===== src/rtl/sipo_frame_ctrl_pkg.sv =====
// Shared types and constants for the serial-in/parallel-out frame receiver.
package sipo_frame_pkg;

  localparam logic [1:0] ST_IDLE   = 2'd0;
  localparam logic [1:0] ST_SHIFT  = 2'd1;
  localparam logic [1:0] ST_PARITY = 2'd2;
  localparam logic [1:0] ST_DONE   = 2'd3;

  typedef enum logic [1:0] {
    IDLE   = ST_IDLE,
    SHIFT  = ST_SHIFT,
    PARITY = ST_PARITY,
    DONE   = ST_DONE
  } state_e;

  localparam logic START_LVL = 1'b1;

endpackage


===== src/rtl/sipo_frame_ctrl_if.sv =====
// Valid/ready word interface between the frame receiver and its parallel consumer.
interface sipo_frame_ctrl_if #(
  parameter int WIDTH = 4
);
  logic [WIDTH-1:0] out_data;
  logic             out_valid;
  logic             out_ready;

  modport master (output out_data, output out_valid, input out_ready);
  modport slave  (input out_data, input out_valid, output out_ready);
endinterface


===== src/rtl/sipo_frame_ctrl_shift_reg.sv =====
// Serial-in/parallel-out shift register; bit order into the word chosen by MSB_FIRST.
module sipo_shift_reg #(
  parameter int WIDTH     = 4,
  parameter int MSB_FIRST = 1
) (
  input  logic             clk,
  input  logic             rst,
  input  logic             shift_en,
  input  logic             in,
  output logic [WIDTH-1:0] q
);
  logic [WIDTH-1:0] q_q;
  logic [WIDTH-1:0] q_d;

  generate
    if (MSB_FIRST != 0) begin : g_msb_first
      assign q_d = {q_q[WIDTH-2:0], in};
    end else begin : g_lsb_first
      assign q_d = {in, q_q[WIDTH-1:1]};
    end
  endgenerate

  always_ff @(posedge clk or posedge rst) begin
    if (rst) begin
      q_q <= '0;
    end else if (shift_en) begin
      q_q <= q_d;
    end
  end

  assign q = q_q;
endmodule


===== src/rtl/sipo_frame_ctrl.sv =====
// Frame receive controller: start detect, bit counting, one-entry holding register.
// Build option: define SIPO_FRAME_PARITY_EN to add an even-parity bit after the data bits.
module sipo_frame_ctrl
  import sipo_frame_pkg::*;
#(
  parameter int WIDTH     = 4,
  parameter int MSB_FIRST = 1
) (
  input  logic               clk,
  input  logic               rst,
  input  logic               en,
  input  logic               in,
  sipo_frame_ctrl_if.master  out_if,
  output logic               busy,
  output logic               overrun,
  output logic               par_err
);
  localparam int              CW       = (WIDTH > 2) ? $clog2(WIDTH) : 1;
  localparam logic [CW-1:0]   LAST_BIT = CW'(WIDTH - 1);

  state_e           state_q, state_d;
  logic [CW-1:0]    bit_cnt_q, bit_cnt_d;
  logic [WIDTH-1:0] data_q, data_d;
  logic             valid_q, valid_d;
  logic             overrun_q, overrun_d;
  logic             shift_en;
  logic [WIDTH-1:0] shift_word;
`ifdef SIPO_FRAME_PARITY_EN
  logic             par_err_q, par_err_d;
`endif

  sipo_shift_reg #(.WIDTH(WIDTH), .MSB_FIRST(MSB_FIRST)) u_shift (
    .clk      (clk),
    .rst      (rst),
    .shift_en (shift_en),
    .in       (in),
    .q        (shift_word)
  );

  always_comb begin
    state_d   = state_q;
    bit_cnt_d = bit_cnt_q;
    data_d    = data_q;
    valid_d   = valid_q;
    overrun_d = 1'b0;
    shift_en  = 1'b0;
`ifdef SIPO_FRAME_PARITY_EN
    par_err_d = 1'b0;
`endif
    if (valid_q && out_if.out_ready) valid_d = 1'b0;

    unique case (state_q)
      IDLE: begin
        if (en && in == START_LVL) begin
          state_d   = SHIFT;
          bit_cnt_d = '0;
        end
      end
      SHIFT: begin
        if (!en) begin
          state_d = IDLE;
        end else begin
          shift_en = 1'b1;
          // Exit on the last bit rather than counting past it, so the counter never wraps.
          if (bit_cnt_q == LAST_BIT) begin
`ifdef SIPO_FRAME_PARITY_EN
            state_d = PARITY;
`else
            state_d = DONE;
`endif
          end else begin
            bit_cnt_d = bit_cnt_q + 1'b1;
          end
        end
      end
`ifdef SIPO_FRAME_PARITY_EN
      PARITY: begin
        if (!en) begin
          state_d = IDLE;
        end else if ((^shift_word ^ in) == 1'b0) begin
          state_d = DONE;
        end else begin
          state_d   = IDLE;
          par_err_d = 1'b1;
        end
      end
`endif
      DONE: begin
        state_d = IDLE;
        // Loading wins over a same-cycle accept, so valid stays set with the new word.
        if (!valid_q || out_if.out_ready) begin
          data_d  = shift_word;
          valid_d = 1'b1;
        end else begin
          overrun_d = 1'b1;
        end
      end
      default: state_d = IDLE;
    endcase
  end

  always_ff @(posedge clk or posedge rst) begin
    if (rst) begin
      state_q   <= IDLE;
      bit_cnt_q <= '0;
      data_q    <= '0;
      valid_q   <= 1'b0;
      overrun_q <= 1'b0;
    end else begin
      state_q   <= state_d;
      bit_cnt_q <= bit_cnt_d;
      data_q    <= data_d;
      valid_q   <= valid_d;
      overrun_q <= overrun_d;
    end
  end

`ifdef SIPO_FRAME_PARITY_EN
  always_ff @(posedge clk or posedge rst) begin
    if (rst) par_err_q <= 1'b0;
    else     par_err_q <= par_err_d;
  end
  assign par_err = par_err_q;
`else
  assign par_err = 1'b0;
`endif

  assign out_if.out_data  = data_q;
  assign out_if.out_valid = valid_q;
  assign busy             = (state_q != IDLE);
  assign overrun          = overrun_q;
endmodule


===== src/flat_wrapper.sv =====
// flat-port wrapper written by rule: the top's interface ports become plain ports
module sipo_frame_ctrl_flat import sipo_frame_pkg::*;
#(
  parameter int WIDTH     = 4,
  parameter int MSB_FIRST = 1
)
  (clk, rst, en, in, busy, overrun, par_err, out_if_out_data, out_if_out_valid, out_if_out_ready);
  sipo_frame_ctrl_if #(.WIDTH(WIDTH)) out_if_i ();
  input  logic clk;
  input  logic rst;
  input  logic en;
  input  logic in;
  output logic busy;
  output logic overrun;
  output logic par_err;
  output wire logic [$bits(out_if_i.out_data)-1:0] out_if_out_data;
  output wire logic [$bits(out_if_i.out_valid)-1:0] out_if_out_valid;
  input wire logic [$bits(out_if_i.out_ready)-1:0] out_if_out_ready;
  assign out_if_out_data = out_if_i.out_data;
  assign out_if_out_valid = out_if_i.out_valid;
  assign out_if_i.out_ready = out_if_out_ready;
  sipo_frame_ctrl #(.WIDTH(WIDTH), .MSB_FIRST(MSB_FIRST)) u_core (.clk(clk), .rst(rst), .en(en), .in(in), .out_if(out_if_i), .busy(busy), .overrun(overrun), .par_err(par_err));
endmodule

===== config.mk =====
export PLATFORM = ihp-sg13g2
export DESIGN_NAME = sipo_frame_ctrl_flat
export DESIGN_NICKNAME = d
export VERILOG_FILES = /design/src/rtl/sipo_frame_ctrl_pkg.sv /design/src/rtl/sipo_frame_ctrl_if.sv /design/src/rtl/sipo_frame_ctrl_shift_reg.sv /design/src/rtl/sipo_frame_ctrl.sv /design/src/flat_wrapper.sv
export SDC_FILE = /design/constraint.sdc
export NUM_CORES = 1
export LEC_CHECK = 0
export BUFFER_PORTS_ARGS = -buffer_cell sg13g2_buf_2
export CORE_AREA = 22 22 85 88
export CTS_CLUSTER_SIZE = 8
export DETAILED_ROUTE_END_ITERATION = 12
export DIE_AREA = 0 0 107 110
export GPL_TIMING_DRIVEN = 0
export PLACE_DENSITY = 0.5
export SLEW_MARGIN = 10
export SYNTH_ARGS = -nofsm -noshare
export SYNTH_HDL_FRONTEND = slang
export SYNTH_SLANG_ARGS = --single-unit

===== constraint.sdc =====
create_clock -name clk -period 1 [get_ports clk]
set_input_delay 0.15 -clock clk [delete_from_list [all_inputs] [get_ports clk]]
set_output_delay 0.15 -clock clk [all_outputs]
set_load 0.03 [all_outputs]

== Yosys cells after proc, flatten, opt, wreduce, memory -nomap -nowiden ==
Index checks and enable logic that the tools add are counted.
Widths: inputs -> output; s select.

* Flip-flop bits (word level): 14
* Output and inout port bits: 8
* Word-level logic and storage cells: 39

* $add $sub $neg: 1
* Equality and inequality tests: 7
* Multiplexer cells: 15
* Reductions and logical operators: 10

{| class="wikitable"
|+ Operators with widths
! operator !! count
|-
| $mux 2 || 6
|-
| $pmux 2 s2 || 2
|-
| $mux 1 || 7
|-
| $eq 2x2->1 const B || 2
|-
| $ne 2x2->1 const B || 2
|-
| $reduce_and 2->1 || 2
|-
| $reduce_and 4->1 || 1
|-
| $reduce_bool 2->1 || 2
|-
| $ne 3x2->1 const B || 1
|-
| $add 2x1->2 const B || 1
|-
| $eq 2x1->1 const B || 1
|-
| $logic_and 1x1->1 || 2
|-
| $logic_not 2->1 || 1
|-
| $ne 2x1->1 const B || 1
|-
| $logic_not 1->1 || 1
|-
| $logic_or 1x1->1 || 1
|}

== Logic depth before layout (Yosys ltp) ==
Gate-level depths: netlist (run 1).

* Depth in word-level cells: 4
* Depth in mapped cells: 3
* Gate-level depth less buffers: 3

== By module ==
Synthesis (run 1) repeated with hierarchy kept, for this count alone.

* Cell total of the unflattened synthesis: 48
* Area total of the unflattened synthesis: 1,050.5 sq um

{| class="wikitable"
|+ Modules (own cells, without submodules)
! module !! instances !! cells each !! area an instance (sq um)
|-
| sipo_frame_ctrl || 1 || 39 || 776.6
|-
| sipo_shift_reg || 1 || 9 || 274.0
|}

== Worst setup path after synthesis (run 1) ==
Ideal clock, no wire load.

* Path type: reg-to-reg
* From: reg u_core.valid_q, in the netlist u_core.out_if.out_valid
* To: reg u_core.data_q[0], in the netlist u_core.out_if.out_data[0]
* Arrival: 0.639 ns
* Data required time: 0.878 ns
* Path slack: 0.238 ns
* Cell stages (with the launch flop): 4
* Buffers on the path: 0
* Period minus slack after synthesis: 0.762 ns
* Path through: dfrbpq_1 -> nand2b_1 -> nor2b_2 -> mux2_1

* Cells in the longest elaborated chain, start to end: 3

{| class="wikitable"
|+ RTL lines
! element !! line !! source
|-
| start, declared || sipo_frame_ctrl.sv:24 || <nowiki>logic valid_q, valid_d;</nowiki>
|-
| start signal, assigned || sipo_frame_ctrl.sv:113 || <nowiki>valid_q <= valid_d;</nowiki>
|-
| $logic_not 1->1 || sipo_frame_ctrl.sv:91 || <nowiki>if (!valid_q || out_if.out_ready) begin</nowiki>
|-
| $logic_or 1x1->1 || sipo_frame_ctrl.sv:91 ||
|-
| $reduce_and 2->1 (no source line) || n/a ||
|-
| end signal, assigned || sipo_frame_ctrl.sv:112 || <nowiki>data_q <= data_d;</nowiki>
|-
| end, declared || sipo_frame_ctrl.sv:23 || <nowiki>logic [WIDTH-1:0] data_q, data_d;</nowiki>
|}

Every way passes these cells.
A chain may end at the register's enable or synchronous reset.

== Final worst setup path (run 1) ==
* From: reg u_core.state_q[0]
* To: reg u_core.data_q[2], in the netlist u_core.out_if.out_data[2]

* Cells in the longest elaborated chain, start to end: 2

{| class="wikitable"
|+ RTL lines
! element !! line !! source
|-
| start, declared || sipo_frame_ctrl.sv:21 || <nowiki>state_e state_q, state_d;</nowiki>
|-
| start signal, assigned || sipo_frame_ctrl.sv:110 || <nowiki>state_q <= state_d;</nowiki>
|-
| $eq 2x2->1 || sipo_frame_ctrl.sv:52 || <nowiki>unique case (state_q)</nowiki>
|-
| $reduce_and 2->1 (no source line) || n/a ||
|}

Every way passes these cells.

==> summary.txt, run 1 <==
Status
  – Status: complete, no violations

Power
  – Clock Power Share: around 13%
  – Cell internal pwr: 0.995 mW
  – Net Sw Frac: 15.9%
  – Peak supply drop: roughly 4.7 mV
  – Net Sw Power: roughly 0.19 mW
  – Share of power burned in registers: between 70% and 80%
  – Leakage power: 182 nW
  – Cell Pwr Density: ~1000 mW/mm2
  – Design Power: roughly 1.2 mW
  – Comb pwr share: under 10%

Cells and area
  – Final Instance Count excl. Fillers: 61
  – Storage cell area: just under 700 um2
  – Area of the multi-input gates: about 320 um2
  – Final net count: a little under 70
  – Area Growth Syn to Fin: 13.7%
  – Utilization after layout: between 20 and 30%
  – Ant. Diodes: 0
  – Fillers: about 280
  – Fin area: 0.00118 mm2
  – Share of cells above drive strength 1: 27.9%
  – Most frequent cells in the layout: buf_2, dfrbpq_1, mux2_1

Timing
  – Max-fanout violation count: 0
  – Setup TNS: 0 ps
  – Setup WS post-layout: 172 ps
  – Endpoints failing setup: 0
  – Relative slew slack: 91.8%
  – Final min period: around 830 ps
  – Final Max Tran Viols: 0
  – Worst slew pin tran: a little over 200 ps
  – Final Skew: roughly 2.5 ps
  – Peak Freq: approximately 1200 MHz
  – Unrepaired setup endpoints after global routing: no
  – Hold Fails Final Rpt: 0
  – Period utilization: between 80% and 90%
  – Hold Slack: ~200 ps

Yosys
  – Synth Area per Inst: about 23 um2
  – Yosys warnings: 1
  – Synth top area share: around two thirds
  – Synth top area cells: dfrbpq_1, mux2_1, nor2b_2
  – Cell taking the most area after synthesis: dfrbpq_1
  – Syn_nets: 50
  – Post-synthesis sequential area ratio: 66.2%
  – Post-synthesis register bit count: 14
  – Synth Instances: between 40 and 50
  – Distinct cells, synth: 16
  – Netlist Area Pre-Place: between 0.001 and 0.0015 mm2

Detailed routing
  – DRT iter0 DRCs: 3
  – DR WL/cell: ~24 um
  – Antenna-violating nets left: 0
  – Final WL: 1470 um
  – Routed via count: about 330
  – Via density: about 5.4
  – First-pass DRT Iterations: 4
  – DRC violations left: 0

Floorplan
  – Rows: 17
  – Die H: ~110 um
  – Initial Util: 25.6%
  – Die W: 107 um
  – Die area: about 0.012 mm2
  – Core box area: 0.00404 mm2
  – Tapcells: 0
  – Num ports: 13

Worst setup path
  – Cells along the critical path: nand2_1 > nor2b_2 > mux2_1
  – Crit path max fanout: 8
  – Worst path slowest cell: dfrbpq_1
  – Arrival @ worst endpoint: slightly below 900 ps
  – Critical path startpoint category: flop
  – Max incr delay on CP: about 270 ps
  – Crit Path Class: flop to flop
  – Worst Path Required: between 1000 and 1500 ps
  – Critical path endpoint category: flop

Clock network
  – CTS buffer count: 3
  – Root buf cell: buf_2
  – Hold_buf cts: 0
  – H-tree Lvls: 1
  – Post-CTS Setup Repair Bufs: 0
  – Clock sink count: 14
  – CTS tree: done
  – Clk Latency, worst-skew pair: 170 ps
  – Max Root-Sink Buffers: 2
  – # resized after CTS: 0
  – Reg clk slew, reported paths: approximately 70 ps

GRT
  – Vias in the first global route: 330
  – All-Layer GR Usage: approximately 1.9%
  – Largest net degree at the start of global routing: 9
  – First-pass GRT wire length: between 2000 and 2500 um
  – Initial antenna violation count: 0
  – GRT overflow: 0

Placement
  – HPWL after DPL: 1190 um
  – Post-placement setup slack: 178 ps
  – PortBufs: 11
  – Placed cell areas: around 0.0012 mm2
  – Dpl cells: 58
  – Gpl congestion: approximately 0.47

Run
  – MaxCap Viol Count: 0

Hold path
  – HP Class: input port to flop
==> final timing paths <==
| kind | slack, ps | end | cells past startpoint | start |
|---|---|---|---|---|
| max | 170 | u_core.out_if.out_data[2]$_DFFE_PP0P_ | 3 | u_core.state_q[0]$_DFFE_PP0P_ |
| min | 200 | u_core.overrun$_DFF_PP0_ | 3 | out_if_out_ready |
| max reg2reg | 170 | u_core.out_if.out_data[2]$_DFFE_PP0P_ | 3 | u_core.state_q[0]$_DFFE_PP0P_ |
| min reg2reg | 320 | u_core.state_q[1]$_DFFE_PP0P_ | 1 | u_core.bit_cnt_q[0]$_DFFE_PP0P_ |
| max in group asynchronous | 550 | u_core.bit_cnt_q[1]$_DFFE_PP0P_ | 3 | rst |
| min in group asynchronous | 390 | u_core.out_if.out_data[2]$_DFFE_PP0P_ | 3 | rst |
==> critical path: cells and delay by family, from the launching register on <==
family	cells	cell delay (ps)
flops	1	270
simple gates	2	270
mux	1	190
==> area by class of cell <==
| type | count | area share [%] |
|---|---|---|
| Timing Repair Buffer | 13 | 9.71 |
| Buffer | 1 | 0.616 |
| Inverter | 3 | 1.39 |
| Multi-Input combinational cell | 26 | 27.1 |
| Sequential cell | 14 | 58.2 |
| Tie cell | 1 | 0.616 |
| Clock buffer | 3 | 2.31 |
==> synth_stat cells (all sizes together) <==
master and n:
o21ai 2, or2 1, and4 1, nand2 4
inv 3, tielo 1, nand3b 1, nand2b 2
a21oi 2, nor2 2, buf 1, dfrbpq 14
mux2 8, nor2b 2, a22oi 1
==> power groups by stage <==
| stage | sequential, mW | clock, mW | combinational (mW) |
|---|---|---|---|
| after floorplan | 0.930 | 0 | 0.0719 |
| after global placement | 0.927 | 0 | 0.114 |
| after detailed placement | 0.928 | 0 | 0.118 |
| after CTS | 0.912 | 0.170 | 0.118 |
| after global routing | 0.916 | 0.186 | 0.125 |
| final | 0.910 | 0.158 | 0.115 |
==> flip-flops by register name, indices dropped and copies added, names as in the netlist <==
name	count
u_core.u_shift.q	4
u_core.state_q	2
u_core.overrun	1
u_core.out_if.out_valid	1
u_core.bit_cnt_q	2
u_core.out_if.out_data	4
==> cells by family (layout without fill, tap and decap cells) <==
logic type	after synthesis	after routing	share of synthesized area [%]
buffers and inverters	4	20	2.28
muxes	8	8	14.0
AOI/OAI and AO/OA	5	5	4.55
and+or+nand+nor	13	13	12.3
other	1	1	0.701
DFF	14	14	66.2
==> layer usage <==
layer / part of all wire [%] / routed length (um) / GRT usage (%) / vias up
Metal1: - / - / - / 192
Metal2: 47 / 689 / 4.13 / 132
Metal3: 53 / 775 / 3.44 / 4
Metal4: 0.48 / 7 / 0 / 0
Metal5: 0 / 0 / 0 / -
Power figures use the tool's default switching activity.
==> run 2: changes to the inputs <==
--- a/config.mk
+++ b/config.mk
@@ -5,13 +5,14 @@
 export SDC_FILE = /design/constraint.sdc
 export NUM_CORES = 1
 export LEC_CHECK = 0
+export ABC_AREA = 1
 export BUFFER_PORTS_ARGS = -buffer_cell sg13g2_buf_2
 export CORE_AREA = 22 22 85 88
 export CTS_CLUSTER_SIZE = 8
 export DETAILED_ROUTE_END_ITERATION = 12
 export DIE_AREA = 0 0 107 110
 export GPL_TIMING_DRIVEN = 0
-export PLACE_DENSITY = 0.5
+export PLACE_DENSITY = 0.54
 export SLEW_MARGIN = 10
 export SYNTH_ARGS = -nofsm -noshare
 export SYNTH_HDL_FRONTEND = slang
==> constraint.sdc (replaced) <==
create_clock -name clk -period 0.8 [get_ports clk]
set_input_delay 0.12 -clock clk [delete_from_list [all_inputs] [get_ports clk]]
set_output_delay 0.12 -clock clk [all_outputs]
set_load 0.03 [all_outputs]
==> summary.txt, run 2 <==
Status
  – Status: complete, no violations

Timing
  – Peak Freq: 1330 MHz
  – Hold Fails Final Rpt: 0 (unchanged)
  – Setup WS post-layout: 47.4 ps (-124 ps)
  – Hold Slack: 80.7 ps (-115 ps)
  – Max-fanout violation count: 0 (unchanged)
  – Relative slew slack: 91.2% (-0.63 points)
  – Endpoints failing setup: 0 (unchanged)
  – Final Skew: 3.92 ps (+1.45 ps)
  – Period utilization: between 90% and 100%
  – Setup TNS: 0 ps (unchanged)
  – Final Max Tran Viols: 0 (unchanged)
  – Worst slew pin tran: 221 ps (+15.8 ps)
  – Unrepaired setup endpoints after global routing: no
  – Final min period: 753 ps

Yosys
  – Syn_nets: 78 (+56%)
  – Top_reg_cell synth: dfrbpq_1
  – Post-synthesis register bit count: 14 (unchanged)
  – Distinct cells, synth: 16 (unchanged)
  – Post-synthesis sequential area ratio: 58.2% (-8.0 points)
  – Synth Area per Inst: 16.2 um2 (-30%)
  – Synth Instances: 73 (+62%)
  – Cell taking the most area after synthesis: dfrbpq_1
  – Synth top area share: 58.2% (-8.0 points)
  – Netlist Area Pre-Place: 0.00118 mm2 (+14%)
  – Yosys warnings: 1 (unchanged)
  – Synth top cells by count: dfrbpq_1, nand2_1, o21ai_1, inv_1, nand2_2
  – Synth top area cells: dfrbpq_1, nand2_1, o21ai_1

Run
  – MaxCap Viol Count: 0 (unchanged)

Floorplan
  – Initial Util: 29.2% (+3.5 points)
  – Die area: 0.0118 mm2 (unchanged)
  – Rows: 17 (unchanged)
  – Num ports: 13 (unchanged)
  – Die H: 110 um (unchanged)
  – Core box area: 0.00404 mm2 (unchanged)
  – Die W: 107 um (unchanged)
  – Tapcells: 0 (unchanged)

Detailed routing
  – Final WL: 1740 um (+18%)
  – Antenna-violating nets left: 0 (unchanged)
  – Routed Metal3 length: 852 um (+9.9%)
  – DR top layer: Metal3
  – Metal2 wire length: 890 um (+29%)
  – Via density: 4.93 (-8.3%)
  – DR WL/cell: 19.4 um (-20%)
  – WL Metal4: 0 um (-100%)
  – First-pass DRT Iterations: 2 (-2)
  – DRT iter0 DRCs: 10 (+7)
  – DRC violations left: 0 (unchanged)
  – Routed via count: 444 (+35%)

Power
  – Leakage power: 170 nW (-6.4%)
  – Cell Pwr Density: 1100 mW/mm2 (+9.8%)
  – Design Power: 1.50 mW (+26%)
  – Peak supply drop: 7.11 mV (+51%)

Clock network
  – CTS buffer count: 3 (unchanged)
  – Clock sink count: 14 (unchanged)
  – Clk Latency, worst-skew pair: 170 ps (about the same)
  – Hold_buf cts: 0 (unchanged)
  – H-tree Lvls: 1 (unchanged)
  – Max Root-Sink Buffers: 2 (unchanged)
  – # resized after CTS: 4 (+4)
  – Post-CTS Setup Repair Bufs: 0 (unchanged)
  – Reg clk slew, reported paths: 70 ps (about the same)
  – Root buf cell: buf_2
  – CTS tree: done

Worst setup path
  – Worst path slowest cell: dfrbpq_2
  – Cells along the critical path: nor2_2 > inv_2 > buf_4
  – Worst Path Required: 680 ps (-380 ps)
  – Worst setup path start: u_core.state_q[0]$_DFFE_PP0P_
  – Arrival @ worst endpoint: 630 ps (-260 ps)
  – Crit path max fanout: 5 (-3)
  – Reg-to-Reg Start: u_core.state_q[0]$_DFFE_PP0P_
  – Buf/Inv on CP: 2 (+2)
  – Critical path endpoint category: output port
  – Critical path startpoint category: flop
  – Max incr delay on CP: 240 ps (-30 ps)
  – Worst-case reg-to-reg path depth: 5 (+2)
  – Crit Path Class: flop to output port
  – Delay-heaviest family, CP: flip-flops
  – Reg2Reg Capture Point: u_core.state_q[1]$_DFFE_PP0P_
  – Critical path depth: 3 (unchanged)
  – FF-to-FF setup slack: 90 ps (-80 ps)

Placement
  – Post-placement setup slack: -5.07 ps (-183 ps)
  – Gpl congestion: 0.474 (+0.27%)
  – HPWL after DPL: 1370 um (+15%)
  – PortBufs: 11 (unchanged)

Cells and area
  – Ant. Diodes: 0 (unchanged)
  – Most frequent cells in the layout: nand2_1, buf_2, o21ai_1, dfrbpq_1, inv_1
  – Fillers: 285 (+2.2%)
  – Share of cells above drive strength 1: 37.8% (+9.9 points)
  – Area Growth Syn to Fin: 14.9%
  – Utilization after layout: 33.5% (+4.4 points)
  – Final net count: 97 (+43%)

Hold path
  – HP Class: input port to flop
  – Worst Hold Depth: 2 (-1)
  – Worst Hold Launch: out_if_out_ready
  – Hold Path End: u_core.overrun$_DFF_PP0_

GRT
  – GRT overflow: 0 (unchanged)
  – First-pass GRT wire length: 2840 um (+31%)
  – Vias in the first global route: 485 (+47%)
  – All-Layer GR Usage: 2.31% (+0.43 points)
  – Initial antenna violation count: 0 (unchanged)
  – Largest net degree at the start of global routing: 9 (unchanged)
run 2: changes by cell type after synthesis, sizes merged, moves of 2 or more:
cell / change
nand2b: -2
nor2: +4
nand2: +15
inv: +10
nor3: +2
nand3: +3
mux2: -8
o21ai: +9
nor2b: -2
run 2: how the worst max path moves through the flow:
stage / end / slack (ps)
5_1_grt: busy / 0.4
2_1_floorplan: u_core.out_if.out_data[0]$_DFFE_PP0P_ / 50
6_report: busy / 50
3_3_place_gp: u_core.u_shift.q[1]$_DFFE_PP0P_ / 50
3_5_place_dp: u_core.u_shift.q[2]$_DFFE_PP0P_ / -5
4_1_cts: busy / 20
run 2: power by group:
part           switching, mW  total, mW  internal, mW
clock network          0.129      0.204        0.0755
logic                  0.107      0.178        0.0705
registers             0.0416       1.11          1.07
total                  0.278       1.50          1.22
run 2: cell type report:
class                      instances  area, um2  share of cell area [%]
timing repair buffer              14        134                    9.91
sequential                        14        691                    51.0
clock buffer                       3       27.2                    2.01
multi-input combinational         43        396                    29.2
tie                                1       7.26                   0.535
buffer                             2       21.8                    1.61
inverter                          13       78.0                    5.76
run 2: routing by layer:
metal,vias to the layer above,GRT usage (%)
Metal5,-,0
Metal1,269,-
Metal4,0,0
Metal2,175,5.15
Metal3,0,4.17
run 2: per-stage QoR:
| stage | area (um2) | cells |
|---|---|---|
| after floorplan | 1180 | 73 |
| after global placement | 1280 | 84 |
| after detailed placement | 1300 | 87 |
| after CTS | 1340 | 90 |
| after global routing | 1360 | 90 |
| final | 1360 | 90 |
run 2: cells by family (layout without fill, tap and decap cells):
group	after synthesis	in the layout	synth area share (%)
other cells	1	1	0.615
buf+inv	15	32	8.31
xor+xnor	1	1	1.23
simple gates	30	30	22.0
flops	14	14	58.2
compound gates	12	12	9.69
